--- src/rtl/bram_tdp_pkg.sv ---
// Shared types and helpers for the BRAM true-dual-port requester slice.
// Holds the top-level state encoding and response FIFO sizing.
package bram_tdp_pkg;

   typedef enum logic {
      ST_INIT = 1'b0,
      ST_RUN  = 1'b1
   } state_t;

   localparam int RSP_FIFO_DEPTH = 2;

   function automatic int depth(input int awidth);
      return 1 << awidth;
   endfunction

endpackage

--- src/rtl/bram_tdp_rsp_fifo.sv ---
// Two-entry first-word-fall-through FIFO holding BRAM read responses.
// A pop on an empty FIFO is ignored; a push when full is only honoured alongside a pop.
module bram_tdp_rsp_fifo
   import bram_tdp_pkg::*;
#(
   parameter int DWIDTH = 36
) (
   input  logic              clk,
   input  logic              rst,
   input  logic              push,
   input  logic [DWIDTH-1:0] push_data,
   input  logic              pop,
   output logic [DWIDTH-1:0] head,
   output logic [1:0]        count,
   output logic              valid
);

   localparam logic [1:0] FULL = 2'(RSP_FIFO_DEPTH);

   logic [DWIDTH-1:0] mem_q [RSP_FIFO_DEPTH];
   logic              wr_ptr_q, wr_ptr_d;
   logic              rd_ptr_q, rd_ptr_d;
   logic [1:0]        count_q, count_d;
   logic              do_push, do_pop;

   always_comb begin
      do_pop   = pop && (count_q != 2'd0);
      do_push  = push && ((count_q != FULL) || do_pop);
      wr_ptr_d = do_push ? ~wr_ptr_q : wr_ptr_q;
      rd_ptr_d = do_pop ? ~rd_ptr_q : rd_ptr_q;
      count_d  = count_q;
      case ({do_push, do_pop})
         2'b10:   count_d = count_q + 2'd1;
         2'b01:   count_d = count_q - 2'd1;
         default: count_d = count_q;
      endcase
   end

   always_ff @(posedge clk) begin
      if (rst) begin
         wr_ptr_q <= 1'b0;
         rd_ptr_q <= 1'b0;
         count_q  <= 2'd0;
      end else begin
         wr_ptr_q <= wr_ptr_d;
         rd_ptr_q <= rd_ptr_d;
         count_q  <= count_d;
      end
   end

   // Storage carries no reset; count alone decides what is visible.
   always_ff @(posedge clk) begin
      if (do_push) begin
         mem_q[wr_ptr_q] <= push_data;
      end
   end

   assign head  = mem_q[rd_ptr_q];
   assign count = count_q;
   assign valid = (count_q != 2'd0);

endmodule

--- src/rtl/bram_tdp_port_requester.sv ---
// Initiator for one port of a true-dual-port BRAM: valid/ready requests in,
// BRAM port strobes out, read data returned in order through a 2-entry FIFO.
module bram_tdp_port_requester
   import bram_tdp_pkg::*;
#(
   parameter int AWIDTH    = 10,
   parameter int DWIDTH    = 36,
   parameter int INIT_ZERO = 1
) (
   input  logic              clk,
   input  logic              rst,
   input  logic              req_valid,
   output logic              req_ready,
   input  logic              req_we,
   input  logic [AWIDTH-1:0] req_addr,
   input  logic [DWIDTH-1:0] req_wdata,
   output logic              rsp_valid,
   input  logic              rsp_ready,
   output logic [DWIDTH-1:0] rsp_rdata,
   output logic              rce,
   output logic [AWIDTH-1:0] ra,
   input  logic [DWIDTH-1:0] rq,
   output logic              wce,
   output logic [AWIDTH-1:0] wa,
   output logic [DWIDTH-1:0] wd,
   output logic              init_done
);

   localparam logic [AWIDTH-1:0] LAST_ADDR = AWIDTH'(depth(AWIDTH) - 1);
   localparam state_t            RST_STATE = (INIT_ZERO != 0) ? ST_INIT : ST_RUN;

   state_t            state_q, state_d;
   logic [AWIDTH-1:0] cnt_q, cnt_d;
   logic              inflight_q, inflight_d;
   logic [AWIDTH-1:0] ra_q, wa_q;
   logic [DWIDTH-1:0] wd_q;

   logic [1:0]        fifo_count;
   logic [2:0]        outstanding;
   logic              in_init, in_run;
   logic              acc_rd, acc_wr;

   // Outputs are forced to their reset values while rst is held.
   assign in_init     = !rst && (state_q == ST_INIT);
   assign in_run      = !rst && (state_q == ST_RUN);
   assign outstanding = {1'b0, fifo_count} + {2'b00, inflight_q};
   assign req_ready   = in_run && (outstanding < 3'd2);
   assign acc_rd      = req_valid && req_ready && !req_we;
   assign acc_wr      = req_valid && req_ready && req_we;
   assign init_done   = in_run;

   always_comb begin
      state_d    = state_q;
      cnt_d      = cnt_q;
      inflight_d = acc_rd;
      if (state_q == ST_INIT) begin
         cnt_d = cnt_q + 1'b1;
         if (cnt_q == LAST_ADDR) begin
            state_d = ST_RUN;
         end
      end
   end

   always_ff @(posedge clk) begin
      if (rst) begin
         state_q    <= RST_STATE;
         cnt_q      <= '0;
         inflight_q <= 1'b0;
      end else begin
         state_q    <= state_d;
         cnt_q      <= cnt_d;
         inflight_q <= inflight_d;
      end
   end

   // Port drive: reads and writes are mutually exclusive by construction.
   always_comb begin
      rce = acc_rd;
      ra  = acc_rd ? req_addr : ra_q;
      wce = in_init || acc_wr;
      wa  = wa_q;
      wd  = wd_q;
      if (in_init) begin
         wa = cnt_q;
         wd = '0;
      end else if (acc_wr) begin
         wa = req_addr;
         wd = req_wdata;
      end
   end

   always_ff @(posedge clk) begin
      ra_q <= ra;
      wa_q <= wa;
      wd_q <= wd;
   end

   // The BRAM returns rq one cycle after rce; inflight marks that cycle.
   bram_tdp_rsp_fifo #(
      .DWIDTH(DWIDTH)
   ) u_rsp_fifo (
      .clk      (clk),
      .rst      (rst),
      .push     (inflight_q),
      .push_data(rq),
      .pop      (rsp_ready),
      .head     (rsp_rdata),
      .count    (fifo_count),
      .valid    (rsp_valid)
   );

endmodule
--- config.mk ---
export PLATFORM = asap7
export DESIGN_NAME = bram_tdp_port_requester
export DESIGN_NICKNAME = d
export VERILOG_FILES = /design/src/rtl/bram_tdp_pkg.sv /design/src/rtl/bram_tdp_rsp_fifo.sv /design/src/rtl/bram_tdp_port_requester.sv
export SDC_FILE = /design/constraint.sdc
export NUM_CORES = 1
export LEC_CHECK = 0
export ABC_AREA = 1
export BUFFER_PORTS_ARGS = -buffer_cell BUFx2_ASAP7_75t_R
export CAP_MARGIN = 20
export CORE_MARGIN = 1.2
export CORE_UTILIZATION = 50
export CORNER = WC
export CTS_CLUSTER_DIAMETER = 5
export DETAILED_ROUTE_END_ITERATION = 8
export PLACE_DENSITY = 0.76
export SETUP_SLACK_MARGIN = 2.0
export SLEW_MARGIN = 20
export SYNTH_ARGS = -nofsm -noshare
export SYNTH_HDL_FRONTEND = slang
export SYNTH_SLANG_ARGS = --single-unit
--- constraint.sdc ---
# times in ps, capacitances in fF
create_clock -name clk -period 675 [get_ports clk]
set_input_delay 135 -clock clk [delete_from_list [all_inputs] [get_ports clk]]
set_output_delay 135 -clock clk [all_outputs]
set_load 5 [all_outputs]
--- asap7_excerpts/config.mk ---
# Excerpt of asap7/config.mk
# A value set with ?= is a default, which the design's own settings replace.
export DONT_USE_CELLS          = *x1p*_ASAP7* *xp*_ASAP7*
export DONT_USE_CELLS          += SDF* ICG*
export PLACE_DENSITY ?= 0.60
export MIN_ROUTING_LAYER       ?= M2
export MIN_CLK_ROUTING_LAYER   ?= M4
export MAX_ROUTING_LAYER       ?= M7
--- asap7_excerpts/tech.lef ---
# Excerpt of asap7/lef/asap7_tech_1x_201209.lef
LAYER M2
  TYPE ROUTING ;
  DIRECTION HORIZONTAL ;
  WIDTH 0.018 ;
  PITCH 0.045 0.036 ;
END M2
LAYER M3
  TYPE ROUTING ;
  DIRECTION VERTICAL ;
  PITCH 0.036 ;
  WIDTH 0.018 ;
END M3
LAYER M4
  TYPE ROUTING ;
  DIRECTION HORIZONTAL ;
  PITCH 0.048 ;
  WIDTH 0.024 ;
END M4
LAYER M5
  TYPE ROUTING ;
  DIRECTION VERTICAL ;
  PITCH 0.048 ;
  WIDTH 0.024 ;
END M5
LAYER M6
  TYPE ROUTING ;
  DIRECTION HORIZONTAL ;
  PITCH 0.064 ;
  WIDTH 0.032 ;
END M6
LAYER M7
  TYPE ROUTING ;
  DIRECTION VERTICAL ;
  PITCH 0.064 ;
  WIDTH 0.032 ;
  TYPE ROUTING ;
  DIRECTION VERTICAL ;
END M7
# Excerpt of asap7/lef/asap7sc7p5t_28_R_1x_220121a.lef
SITE asap7sc7p5t
  CLASS CORE ;
  SIZE 0.054 BY 0.270 ;
END asap7sc7p5t
--- asap7_excerpts/setRC.tcl ---
# Excerpt of asap7/setRC.tcl
# kohm/um and fF/um, for estimates until the routed wires are extracted.
set_layer_rc -layer M2 -resistance 4.62311E-02 -capacitance 1.84542E-01
set_layer_rc -layer M3 -resistance 3.63251E-02 -capacitance 1.53955E-01
set_layer_rc -layer M4 -resistance 2.03083E-02 -capacitance 1.89434E-01
set_layer_rc -layer M5 -resistance 1.93005E-02 -capacitance 1.71593E-01
set_layer_rc -layer M6 -resistance 1.18619E-02 -capacitance 1.76146E-01
set_layer_rc -layer M7 -resistance 1.25311E-02 -capacitance 1.47030E-01
set_wire_rc -signal -resistance 3.23151E-02 -capacitance 1.73323E-01
set_wire_rc -clock -resistance 5.13971E-02 -capacitance 1.44549E-01
--- asap7_excerpts/cells.lib ---
/* An excerpt, not the whole library; the values are those that the flow read. It holds, for a
   selection of cell families, the type with the most instances after synthesis (run 1). Some cells
   of the worst setup path after synthesis (run 1) are included. Some of that path's arcs have their
   delay table, in full. Units and nominal conditions, the same in each file, are given once. Other
   cells, attributes and tables are omitted. */
/* asap7/lib/NLDM/asap7sc7p5t_AO_RVT_SS_nldm_211120.lib.gz */
library (asap7sc7p5t_AO_RVT_SS_nldm_211120) {
  delay_model : table_lookup;
  capacitive_load_unit (1,ff);
  leakage_power_unit : "1pW";
  time_unit : "1ps";
  voltage_unit : "1V";
  nom_temperature : 100;
  nom_voltage : 0.63;
  operating_conditions (PVT_0P63V_100C) {
    process : 1;
    temperature : 100;
    voltage : 0.63;
  }
  cell (AO21x1_ASAP7_75t_R) {
    area : 0.08748;
    leakage_power () {
      value : 1595.57;
    }
    pin (Y) {
      direction : output;
      function : "(A1 * A2) + (B)";
    }
    pin (A1) {
      direction : input;
      capacitance : 0.514506;
      rise_capacitance : 0.514506;
      fall_capacitance : 0.50706;
    }
    pin (A2) {
      direction : input;
      capacitance : 0.528252;
      rise_capacitance : 0.528014;
      fall_capacitance : 0.528252;
    }
    pin (B) {
      direction : input;
      capacitance : 0.529141;
      rise_capacitance : 0.525341;
      fall_capacitance : 0.529141;
    }
  }
}
/* asap7/lib/NLDM/asap7sc7p5t_INVBUF_RVT_SS_nldm_220122.lib.gz */
library (asap7sc7p5t_INVBUF_RVT_SS_nldm_211120) {
  cell (INVx1_ASAP7_75t_R) {
    area : 0.04374;
    leakage_power () {
      value : 707.158;
    }
    pin (Y) {
      direction : output;
      function : "!A";
    }
    pin (A) {
      direction : input;
      capacitance : 0.578766;
      rise_capacitance : 0.578766;
      fall_capacitance : 0.578112;
    }
  }
}
/* asap7/lib/NLDM/asap7sc7p5t_SEQ_RVT_SS_nldm_220123.lib */
library (asap7sc7p5t_SEQ_RVT_SS_nldm_220123) {
  cell (DFFHQNx1_ASAP7_75t_R) {
    area : 0.2916;
    leakage_power () {
      value : 3148.24;
    }
    pin (QN) {
      direction : output;
      function : "IQN";
    }
    pin (CLK) {
      direction : input;
      capacitance : 0.446638;
      rise_capacitance : 0.446567;
      fall_capacitance : 0.446638;
    }
    pin (D) {
      direction : input;
      capacitance : 0.524726;
      rise_capacitance : 0.524726;
      fall_capacitance : 0.518657;
    }
    ff (IQN,IQNN) {
      clocked_on : "CLK";
      next_state : "!D";
    }
  }
}
/* asap7/lib/NLDM/asap7sc7p5t_SIMPLE_RVT_SS_nldm_211120.lib.gz */
library (asap7sc7p5t_SIMPLE_RVT_SS_nldm_211120) {
  lu_table_template (delay_template_7x7_x1) {
    variable_1 : input_net_transition;
    variable_2 : total_output_net_capacitance;
  }
  cell (NAND2x2_ASAP7_75t_R) {
    area : 0.1458;
    pin (Y) {
      direction : output;
      function : "(!A) + (!B)";
      timing () {
        related_pin : "B";
        timing_sense : negative_unate;
        timing_type : combinational;
        cell_rise (delay_template_7x7_x1) {
          index_1 ("5, 10, 20, 40, 80, 160, 320");
          index_2 ("1.44, 2.88, 5.76, 11.52, 23.04, 46.08, 92.16");
          values ( \
            "12.5531, 17.464, 26.9056, 45.491, 82.4488, 156.264, 303.832", \
            "14.2328, 19.1879, 28.5666, 47.2106, 84.1938, 158.037, 305.62", \
            "17.7064, 22.496, 32.0957, 50.7864, 87.796, 161.614, 309.143", \
            "23.2688, 29.5775, 39.4848, 58.0699, 95.0399, 168.9, 316.62", \
            "31.0298, 39.5017, 52.8463, 73.075, 109.878, 183.916, 331.318", \
            "41.5587, 53.3511, 71.7059, 99.4374, 140.659, 214.052, 361.348", \
            "56.8336, 72.1431, 97.1598, 135.037, 192.07, 276.073, 422.826" \
          );
        }
      }
    }
    pin (A) {
      direction : input;
      capacitance : 1.79122;
      rise_capacitance : 1.79122;
      fall_capacitance : 1.73033;
    }
    pin (B) {
      direction : input;
      capacitance : 1.91095;
      rise_capacitance : 1.91095;
      fall_capacitance : 1.90864;
    }
  }
  cell (NOR2x1_ASAP7_75t_R) {
    area : 0.08748;
    leakage_power () {
      value : 1352.53;
    }
    pin (Y) {
      direction : output;
      function : "(!A * !B)";
    }
    pin (A) {
      direction : input;
      capacitance : 0.940205;
      rise_capacitance : 0.913092;
      fall_capacitance : 0.940205;
    }
    pin (B) {
      direction : input;
      capacitance : 0.955654;
      rise_capacitance : 0.955654;
      fall_capacitance : 0.953931;
    }
  }
  cell (NOR2x2_ASAP7_75t_R) {
    area : 0.1458;
    pin (Y) {
      direction : output;
      function : "(!A * !B)";
      timing () {
        related_pin : "A";
        timing_sense : negative_unate;
        timing_type : combinational;
        cell_fall (delay_template_7x7_x1) {
          index_1 ("5, 10, 20, 40, 80, 160, 320");
          index_2 ("1.44, 2.88, 5.76, 11.52, 23.04, 46.08, 92.16");
          values ( \
            "11.87, 15.5269, 22.6704, 36.7496, 64.7385, 120.591, 232.216", \
            "13.6307, 17.3218, 24.4752, 38.583, 66.4719, 122.514, 233.964", \
            "17.3394, 21.0261, 28.1682, 42.2903, 70.3239, 126.044, 237.526", \
            "23.4837, 28.217, 35.8655, 49.7861, 77.8658, 133.561, 245", \
            "32.3433, 38.6908, 49.063, 65.4783, 93.3332, 148.762, 260.024", \
            "44.9581, 53.5705, 68.2918, 90.2638, 124.331, 180.395, 291.219", \
            "63.4885, 75.2719, 95.1089, 125.308, 172.747, 242.665, 354.188" \
          );
        }
      }
    }
    pin (A) {
      direction : input;
      capacitance : 1.81013;
      rise_capacitance : 1.75854;
      fall_capacitance : 1.81013;
    }
    pin (B) {
      direction : input;
      capacitance : 1.92722;
      rise_capacitance : 1.92722;
      fall_capacitance : 1.9247;
    }
  }
}
Cells and area after synthesis (run 1), for the excerpt's cell types --
Cells by type:
- DFFHQNx1 | number 145, total area 42.282 um^2
- NOR2x1 | number 124, total area 10.848 um^2
- AO21x1 | number 109, total area 9.535 um^2
- INVx1 | number 60, total area 2.624 um^2
- NOR2x2 | number 6, total area 0.875 um^2
- NAND2x2 | number 4, total area 0.583 um^2
- types not in the excerpt (20) | number 223, total area 24.436 um^2
- total | number 671, total area 91.183 um^2

Worst setup path after synthesis (run 1), arc by arc --
Ideal clock, no wire load.
Launch: kind input to output, arrival at the input port 135.0 ps
Arc by arc:
- BUFx12f | timing arc A -> Y, edges rise -> rise, input transition 0.0 ps, fanout 9, output load 9.30 fF, arc delay 21.4 ps
- INVx3 | timing arc A -> Y, edges rise -> fall, input transition 18.3 ps, fanout 2, output load 2.42 fF, arc delay 12.8 ps
- NAND2x2 | timing arc B -> Y, edges fall -> rise, input transition 12.8 ps, fanout 2, output load 2.34 fF, arc delay 18.2 ps
- NOR2x2 | timing arc A -> Y, edges rise -> fall, input transition 32.3 ps, fanout 3, output load 9.38 fF, arc delay 41.7 ps
- NAND3x2 | timing arc A -> Y, edges fall -> rise, input transition 56.3 ps, fanout 2, output load 1.63 fF, arc delay 30.3 ps
- BUFx6f | timing arc A -> Y, edges rise -> rise, input transition 32.0 ps, fanout 10, output load 13.17 fF, arc delay 42.3 ps
- BUFx12f | timing arc A -> Y, edges rise -> rise, input transition 37.4 ps, fanout 10, output load 8.74 fF, arc delay 34.2 ps
- OAI21x1 | timing arc A2 -> Y, edges rise -> fall, input transition 18.3 ps, fanout 1, output load 1.06 fF, arc delay 16.1 ps
- AOI21x1 | timing arc B -> Y, edges fall -> rise, input transition 28.8 ps, fanout 2, output load 5.52 fF, arc delay 53.2 ps
End of the path: data arrival time 405.2 ps, data required time 540.0 ps, slack 134.8 ps

==> impl_metrics.ini, run 1 <==
[clock_network]
cts_hold_buf = 0
tritoncts = built
htree_levels = 4
cts.clk_slew.worst_paths_ps = 25
root_buffer = BUFx4
clock-sinks = 145
cts_made_buffers = 17
cts_max_path_buffers = 2
source_to_sink_clock_delay_at_the_later_pin_of_the_worst_skew_pair_ps = 122

[global_routing]
via_count_of_the_first_global_routing_pass = 6026
pin_count_of_the_biggest_net_entering_global_routing = 37
global_route_wire_length_before_repair_um = 2829
grt_use_total_pct = 8.716
grt_overflow = 0

[drt]
avgViaCountPerCell = 6.364
number_of_drc_markers_after_the_initial_detailed_route_iteration = 124
vias = 6129
postRouteWirelength_um = 1750
drtPass1Iterations = 3
post-route-drc-count = 0
avgRoutedWirePerCell_um = 1.817
wl_m3_um = 830
m4_wl_um = 192
final_antenna_net_count = 0
wirelength_m2_um = 593

[placed_design]
gp_congestion = 0.5704
hpwlAfterDp_um = 1369
io_buffers = 183
detailed_place.area_sq_um = 104.1

[die]
die_w_um = 15.90
core_area_sq_um = 177.9
placementRows = 49
io_pins = 184
fp.dieH_um = 15.90
design.die.area_sq_um = 252.9
floorplan.initialDensity_pct = 51.26

[timing]
post-route-period-util_pct = 97.45
worst_pin_slew_ps = 148.3
hold_viol_final = 0
grt_setup_unrepaired = yes
timing.max_slew.rel_slack_pct = 53.67
timing_max_transition_violations_final = 0
timing.setup.tns_ps = 0
fin_crit_ps = 657.8
setup_violations = 0
fmaxAchievable_mhz = 1520
clock-skew-final_ps = 8.386

[final_layout]
final_area_sq_um = 110.3
final_layout_size_suffix_gt1_share_pct = 29.94
finalCoreUtilization_pct = 62.02
layout-area-overhead-vs-synth_pct = 21.00
diodes = 0
nets = 939

[critical_path]
cpMaxStageDelayCell = DFFHQNx1
critical_path.endpoint_type = output pin
worst-endpoint-arrival_ps = 523
critPathBufInv = 2
cp-start-kind = flop
path_max_fanout = 10
cp_cell_sequence = INVx3 > NAND2x2 > NOR2x2 > NAND2x2 > NOR2x1 > OAI21x1 > BUFx2
timing.critical_path.mode_cell = NAND2x2
worstPathRequired_ps = 540
path_class = reg2out
cp_slowest_stage_delay_ps = 90
critical_path.top_delay_family = simple AND/OR/NAND/NOR gates

[power]
power.density_mw_per_mm2 = 4177
vdd.ir_drop.worst_uv = 1595
total_power_w = 0.0004609
total_leakage_power_nw = 1469

[synth]
synth_top_area_share_pct = 46.37
ys_ff_latch = 145
yosysTopAreaCell = DFFHQNx1
netlist_area_sq_um = 91.18
synth.distinct_cells = 26
mappedNetlistNets = 758
synth_area_leaders = DFFHQNx1, NOR2x1, AO21x1
ys_async_sr_fraction_pct = 0
ys_seq_area_share_pct = 46.37
post_synth_inst_count = 671
synthesis.yosys.warnings = 1
synth_ff_type = DFFHQNx1
synth_top_cells_by_count = DFFHQNx1, NOR2x1, AO21x1
synthMostInstantiatedCell = DFFHQNx1
postSynthAreaPerCell_sq_um = 0.1359

[run_status]
status = complete, no violations

[min_path]
hp-class = in2reg

[job]
timing.max_cap.violations = 0
## registers in the layout (all words and copies together) (netlist names), named ones only
name	count
u_rsp_fifo.rd_ptr_q	1
cnt_q	10
u_rsp_fifo.count	2
ra_q	10
state_q	1
wa_q	10
inflight_q	1
u_rsp_fifo.wr_ptr_q	1
wd_q	36
u_rsp_fifo.mem_q	72
## metal layers
| metal | vias up | global-route usage (%) |
|---|---|---|
| M1 | 2528 | - |
| M2 | 3151 | 16.65 |
| M3 | 325 | 17.14 |
| M4 | 123 | 4.686 |
| M5 | 2 | 4.371 |
| M6 | 0 | 0 |
| M7 | - | 0 |
## metrics by stage
| stage | hold slack [ps] | std cells | worst slack, ps |
|---|---|---|---|
| floorplan | 83.36 | 671 | 134.8 |
| global placement | 73.24 | 926 | 70.73 |
| detailed placement | 73.66 | 926 | 62.05 |
| CTS | 42.01 | 959 | 8.588 |
| global route | 36.66 | 963 | -5.927 |
| finish | 45.75 | 963 | 17.23 |
## cell families after synthesis
logic type | synth area share [%]
flops | 46.37
simple gates | 19.56
compound gates | 25.25
buf+inv | 8.650
xor+xnor | 0.1759
## where the power goes
part / internal (W) / switching [W] / leakage, nW / total, W
Clock: 0.000123 / 0.0000793 / 113 / 0.000202
Sequential: 0.000208 / 0.00000379 / 438 / 0.000212
Combinational: 0.0000199 / 0.0000253 / 917 / 0.0000461
## worst paths after layout
kind,from,to,slack (ps),depth (start not counted)
worst min-delay path,rq[20],u_rsp_fifo.mem_q[0][20],46,2
worst max-delay path,state_q,ra[9],17,7
worst max register to register,u_rsp_fifo.count[0],u_rsp_fifo.mem_q[0][3],212,8
worst min register to register,wd_q[21],wd_q[21],73,1
## what timing repair did
action / in CTS / in global routing
resized for setup: 1 / 7
pin swaps: 1 / 2
cloned: 1 / 0
setup buffers: 0 / 4
setup endpoints to repair: 12 / 50
## cells in the final DEF, fill, tap and decap left out
| cell | synthesis | routed |
|---|---|---|
| AND2x2 | 3 | 3 |
| AND3x1 | 16 | 16 |
| AND4x1 | 1 | 1 |
| AO21x1 | 109 | 109 |
| AOI21x1 | 58 | 58 |
| BUFx10 | 0 | 18 |
| BUFx2 | 19 | 190 |
| BUFx24 | 0 | 2 |
| BUFx3 | 5 | 6 |
| BUFx4 | 0 | 1 |
| BUFx4f | 5 | 4 |
| BUFx5 | 1 | 3 |
| BUFx6f | 8 | 4 |
| DFFHQNx1 | 145 | 144 |
| DFFHQNx3 | 0 | 1 |
| INVx1 | 60 | 60 |
| INVx2 | 2 | 1 |
| INVx3 | 2 | 7 |
| INVx5 | 0 | 2 |
| INVx6 | 0 | 2 |
| NAND2x1 | 33 | 33 |
| NAND2x2 | 4 | 4 |
| NAND3x1 | 1 | 1 |
| NAND3x2 | 1 | 1 |
| NOR2x1 | 124 | 125 |
| NOR2x2 | 6 | 6 |
| NOR3x1 | 1 | 1 |
| OA21x2 | 3 | 3 |
| OAI21x1 | 55 | 55 |
| OR3x1 | 3 | 3 |
| XOR2x2 | 1 | 1 |
## worst reg2reg max path, delay by kind of cell (launching register included)
kind	cells	stage delay (ps)
AND/OR/NAND/NOR	5	195
buffers and inverters	2	125
flip-flops	1	98
AO/OA/AOI/OAI	1	36
## layout make-up
cell class / instances / area [sq um]
fillers: 914 / 67.56
flip-flops and latches: 145 / 42.31
multi-input cells: 420 / 41.10
repair buffers: 204 / 15.51
clock buffers: 24 / 4.913
inverters: 64 / 2.901
well taps: 98 / 2.858
clock inverters: 8 / 0.7290
Note: power is estimated with default switching activity, not from simulation.
==> run 2, diff against run 1 <==
CELL_PAD_IN_SITES_DETAIL_PLACEMENT = 0   (was default)
CELL_PAD_IN_SITES_GLOBAL_PLACEMENT = 1   (was default)
CORE_UTILIZATION = 38   (was 50)
PLACE_DENSITY = 0.77   (was 0.76)
clock period = 531 ps   (was 675 ps; I/O delays follow)
==> impl_metrics.ini, run 2 (synthesis results as in run 1) <==
[drt]
final_antenna_net_count = 0
avgRoutedWirePerCell_um = 1.823
vias = 6283
number_of_drc_markers_after_the_initial_detailed_route_iteration = 114
post-route-drc-count = 0
drtPass1Iterations = 3
postRouteWirelength_um = 1905
avgViaCountPerCell = 6.012

[die]
floorplan.initialDensity_pct = 39.05
io_pins = 184
placementRows = 56
fp.dieH_um = 17.89
design.die.area_sq_um = 320.1
core_area_sq_um = 233.5
die_w_um = 17.89

[critical_path]
cp_cell_sequence = INVx3 > NAND2x2 > NOR2x2 > BUFx6f > NAND3x2 > BUFx6f > OAI21x1 > AOI21x1 > BUFx3
worst-endpoint-arrival_ps = 493
critical_path.top_delay_family = buffers and inverters
critical_path.endpoint_type = output pin
cpMaxStageDelayCell = DFFHQNx1
path_class = reg2out
path_max_fanout = 5
cp-start-kind = flop
worstPathRequired_ps = 425
timing.critical_path.mode_cell = BUFx6f
critPathBufInv = 4
cp_slowest_stage_delay_ps = 91

[clock_network]
cts_made_buffers = 17
cts_hold_buf = 0
cts_max_path_buffers = 2
root_buffer = BUFx4
source_to_sink_clock_delay_at_the_later_pin_of_the_worst_skew_pair_ps = 123
clock-sinks = 145
tritoncts = built
cts.clk_slew.worst_paths_ps = 26
htree_levels = 4

[job]
timing.max_cap.violations = 0

[final_layout]
diodes = 0
layout-area-overhead-vs-synth_pct = 34.60
final_cell_mix = BUFx2, DFFHQNx1, NOR2x1, AO21x1, INVx1
top_regs = u_rsp_fifo.mem_q x72, wd_q x36
largest_register_ffs = 72
num-fill-cells = 1188
nets = 1007
leading_cell_type_in_the_layout_fill_and_taps_excluded = BUFx2
sequential_cell_area_sq_um = 42.31
final_layout_size_suffix_gt1_share_pct = 37.19
largest-register = u_rsp_fifo.mem_q
final_area_sq_um = 122.7
multi_input_area_sq_um = 42.56

[timing]
setup_violations = 58
post-route-period-util_pct = 112.8
fin_crit_ps = 598.8
clock-skew-final_ps = 8.649
fmaxAchievable_mhz = 1670
grt_setup_unrepaired = yes
setup_slack_ps = -67.80
timing_max_transition_violations_final = 0
hold_viol_final = 0
worst_pin_slew_ps = 134.7
timing.max_slew.rel_slack_pct = 57.91

[placed_design]
hpwlAfterDp_um = 1361
detailed_place.area_sq_um = 105.6
gp_congestion = 0.5323
pre_cts_slack_ps = 2.742
io_buffers = 183

[run_status]
failed_checks = setup timing
status = complete, but fails checks

[min_path]
hp-class = in2reg

[global_routing]
global_route_wire_length_before_repair_um = 3018
grt_use_total_pct = 7.271
via_count_of_the_first_global_routing_pass = 6058
pin_count_of_the_biggest_net_entering_global_routing = 33
grt_overflow = 0

[power]
power.density_mw_per_mm2 = 5026
total_leakage_power_nw = 1829
vdd.ir_drop.worst_uv = 2217
==> run 2: cell type report <==
class	instances	area share [%]
clock buffer	22	4.075
clock inverter	10	1.616
inverter	64	2.376
multi-input combinational	421	34.68
sequential	145	34.47
tap	112	2.661
timing repair buffer	271	20.12
==> run 2: metal layers <==
layer | up-vias | track usage, % | wire length, um
M1 | 2665 | - | -
M2 | 3173 | 15.96 | 754
M3 | 331 | 12.47 | 798
M4 | 112 | 4.696 | 248
M5 | 2 | 3.014 | 103
M6 | 0 | 0 | 0
M7 | - | 0 | 0
==> run 2: worst paths after layout <==
| path | start | end | slack, ps | depth (start not counted) |
|---|---|---|---|---|
| setup reg to reg | u_rsp_fifo.count[0] | u_rsp_fifo.mem_q[0][13] | 71 | 9 |
| hold / removal | req_wdata[22] | wd_q[22] | 15 | 3 |
| setup / recovery | state_q | wd[1] | -68 | 9 |
| hold reg to reg | ra_q[4] | ra_q[4] | 74 | 1 |
==> run 2: repair_timing <==
action,in CTS,in global routing
endpoints found under the setup margin,89,69
gates resized for setup,115,17
pin swaps,20,12
setup buffers,38,17
gates cloned,10,0
hold endpoints to repair,0,0
==> run 2: through the flow <==
stage | setup TNS (ps) | hold WS [ps] | util [%] | instances | power [W]
finish | -3345 | 15.21 | 52.56 | 1045 | 0.0006169
global route | -4688 | 6.867 | 52.56 | 1045 | 0.0006317
CTS | -3515 | 10.55 | 51.68 | 1029 | 0.0006190
detailed placement | 0 | 73.24 | 45.23 | 949 | 0.0003367
global placement | 0 | 72.67 | 45.23 | 949 | 0.0003365
floorplan | 0 | 83.36 | - | 671 | 0.0003154
==> run 2: report_power, final <==
group | internal (W) | switching, W
Sequential | 0.000264 | 0.00000480
Clock | 0.000168 | 0.000116
Combinational | 0.0000283 | 0.0000335
==> run 2: tightest hold or removal path, delay by kind of cell <==
kind / cells / cell delay (ps)
AO/OA/AOI/OAI: 2 / 29
buffers and inverters: 1 / 24
==> run 3, diff against run 2 <==
ABC_AREA = default   (was 1)
CTS_CLUSTER_SIZE = 12   (was default)
==> impl_metrics.ini, run 3 <==
[global_routing]
global_route_wire_length_before_repair_um = 2988
grt_use_total_pct = 7.050
pin_count_of_the_biggest_net_entering_global_routing = 73
via_count_of_the_first_global_routing_pass = 6053
grt_overflow = 0

[timing]
timing.max_slew.rel_slack_pct = 55.18
setup_slack_ps = -73.76
timing.setup.tns_ps = -3722
timing_max_transition_violations_final = 0
clock-skew-final_ps = 8.805
fin_crit_ps = 604.8
fmaxAchievable_mhz = 1654
hold_viol_final = 0
setup_violations = 62
post-route-period-util_pct = 113.9
worst_pin_slew_ps = 143.4
grt_setup_unrepaired = yes
holdWs_ps = 22.61

[critical_path]
worst-r2r-cell-count = 7
cpMaxStageDelayCell = OR4x2
critical_path.endpoint_type = output pin
worstPathRequired_ps = 425
critical_path.top_delay_family = simple AND/OR/NAND/NOR gates
critical_path.startpoint = u_rsp_fifo.count[1]
cp_cell_sequence = OAI21x1 > OR4x2 > BUFx6f > NAND2x1 > OA211x2 > BUFx2
path_class = reg2out
worst-endpoint-arrival_ps = 499
ff2ff_setup_slack_ps = 87
critPathBufInv = 2
path_max_fanout = 24
crit_end = wd[30]
rr_startpoint = u_rsp_fifo.count[1]
reg2reg_to = u_rsp_fifo.mem_q[1][2]
cp-start-kind = flop
worst-path-stages = 6
cp_slowest_stage_delay_ps = 94

[synth]
synthesis.yosys.warnings = 1
ys_ff_latch = 145
postSynthAreaPerCell_sq_um = 0.1296
synth_top_area_share_pct = 45.37
mappedNetlistNets = 806
yosysTopAreaCell = DFFHQNx1
synth.distinct_cells = 26
synth_ff_type = DFFHQNx1
netlist_area_sq_um = 93.20
ys_async_sr_fraction_pct = 0
synth_area_leaders = DFFHQNx1, OA21x2, NAND2x1
post_synth_inst_count = 719
synthMostInstantiatedCell = DFFHQNx1
ys_seq_area_share_pct = 45.37
synth_top_cells_by_count = DFFHQNx1, NAND2x1, OA21x2

[die]
die_w_um = 18.06
placementRows = 57
fp.dieH_um = 18.06
design.die.area_sq_um = 326.2
io_pins = 184
core_area_sq_um = 240.2
floorplan.initialDensity_pct = 38.80

[power]
sequentialPowerShare_pct = 46.1
total_leakage_power_nw = 1893
power_frac_clock_pct = 43.2
vdd.ir_drop.worst_uv = 2176
p_comb_share_pct = 10.8
internal_power_w = 0.0004444
power.share.switching_pct = 24.54
power.switching_w = 0.0001451
power.density_mw_per_mm2 = 4948

[final_layout]
finalCoreUtilization_pct = 49.77
num-fill-cells = 1210
layout-area-overhead-vs-synth_pct = 28.25
largest-register = u_rsp_fifo.mem_q
final_cell_mix = DFFHQNx1, BUFx2, OA21x2, INVx1, NAND2x1
leading_cell_type_in_the_layout_fill_and_taps_excluded = DFFHQNx1
non_filler_instance_count_after_layout = 995
largest_register_ffs = 72
final_layout_size_suffix_gt1_share_pct = 47.22
nets = 955
top_regs = u_rsp_fifo.mem_q x72, wd_q x36
sequential_cell_area_sq_um = 42.34
diodes = 0
multi_input_area_sq_um = 40.36

[clock_network]
clock-sinks = 145
root_buffer = BUFx4
tritoncts = built
htree_levels = 4
source_to_sink_clock_delay_at_the_later_pin_of_the_worst_skew_pair_ps = 123
cts_max_path_buffers = 2
cts_hold_buf = 0
cts_made_buffers = 17
cts.clk_slew.worst_paths_ps = 26

[min_path]
hp-class = in2reg
hold_start = req_addr[6]

[drt]
avgViaCountPerCell = 6.554
avgRoutedWirePerCell_um = 2.029
postRouteWirelength_um = 2019
post-route-drc-count = 0
drtPass1Iterations = 4
number_of_drc_markers_after_the_initial_detailed_route_iteration = 119
vias = 6521
final_antenna_net_count = 0

[placed_design]
hpwlAfterDp_um = 1299
gp_congestion = 0.5349
io_buffers = 183
place.detailed.instances = 944

[job]
timing.max_cap.violations = 0

[run_status]
failed_checks = setup timing
status = complete, but fails checks
## run 3: logic make-up (layout without fill, tap and decap cells)
family / count (synthesis) / after routing / share of synthesized area (%)
simple gates: 212 / 212 / 20.09
flops: 145 / 145 / 45.37
buf+inv: 175 / 337 / 12.70
xor+xnor: 1 / 1 / 0.1721
compound gates: 186 / 186 / 21.67
## run 3: worst min path at each step
| stage | endpoint | cells past startpoint | slack (ps) |
|---|---|---|---|
| after detailed placement | ra_q[8] | 2 | 92 |
| final | wa_q[6] | 3 | 23 |
| after floorplan | u_rsp_fifo.mem_q[1][0] | 2 | 99 |
| after CTS | u_rsp_fifo.mem_q[0][35] | 2 | 19 |
| after global placement | ra_q[8] | 2 | 92 |
| after global routing | ra_q[8] | 2 | 16 |
## run 3: cell type report
class / instances / area share, %
clock buffer: 22 / 3.684
timing repair buffer: 224 / 19.82
tap: 114 / 2.781
sequential: 145 / 35.42
multi-input combinational: 399 / 33.76
inverter: 81 / 2.964
clock inverter: 10 / 1.561
## run 3: through the flow
step	worst slack, ps	area (sq um)	total power, W
CTS	-79.06	111.9	0.0005887
detailed placement	23.23	103.8	0.0003369
floorplan	34.34	93.20	0.0003181
global placement	24.45	103.8	0.0003370
global route	-94.50	119.5	0.0006070
finish	-73.76	119.5	0.0005914
## run 3: power groups by stage
stage / sequential (W) / clock (W) / combinational [W]
floorplan: 0.000280 / 0 / 0.0000384
global placement: 0.000280 / 0 / 0.0000568
detailed placement: 0.000280 / 0 / 0.0000567
CTS: 0.000272 / 0.000259 / 0.0000579
global route: 0.000273 / 0.000267 / 0.0000667
finish: 0.000273 / 0.000255 / 0.0000636
## run 3: repair_timing
action                                  CTS  global route
pin swaps                                 0             4
setup buffers                             2             4
gates resized for setup                  64           143
gates cloned                              2            11
endpoints found under the hold margin     0             0
endpoints found under the setup margin   94            88
## run 3: worst register-to-register path: cells and delay by family, from the launching register on
| kind | cells | stage delay (ps) |
|---|---|---|
| AOI/OAI and AO/OA | 2 | 96 |
| buffers and inverters | 4 | 188 |
| DFF | 1 | 87 |
| and+or+nand+nor | 1 | 51 |
## run 3: per-layer routing
metal | wire length, um | share of wire [%] | track usage (%)
M3 | 850 | 42 | 12.02
M2 | 827 | 41 | 16.11
M4 | 265 | 13 | 4.515
M6 | 0 | 0 | 0
M7 | 0 | 0 | 0
M5 | 75 | 3.7 | 2.375
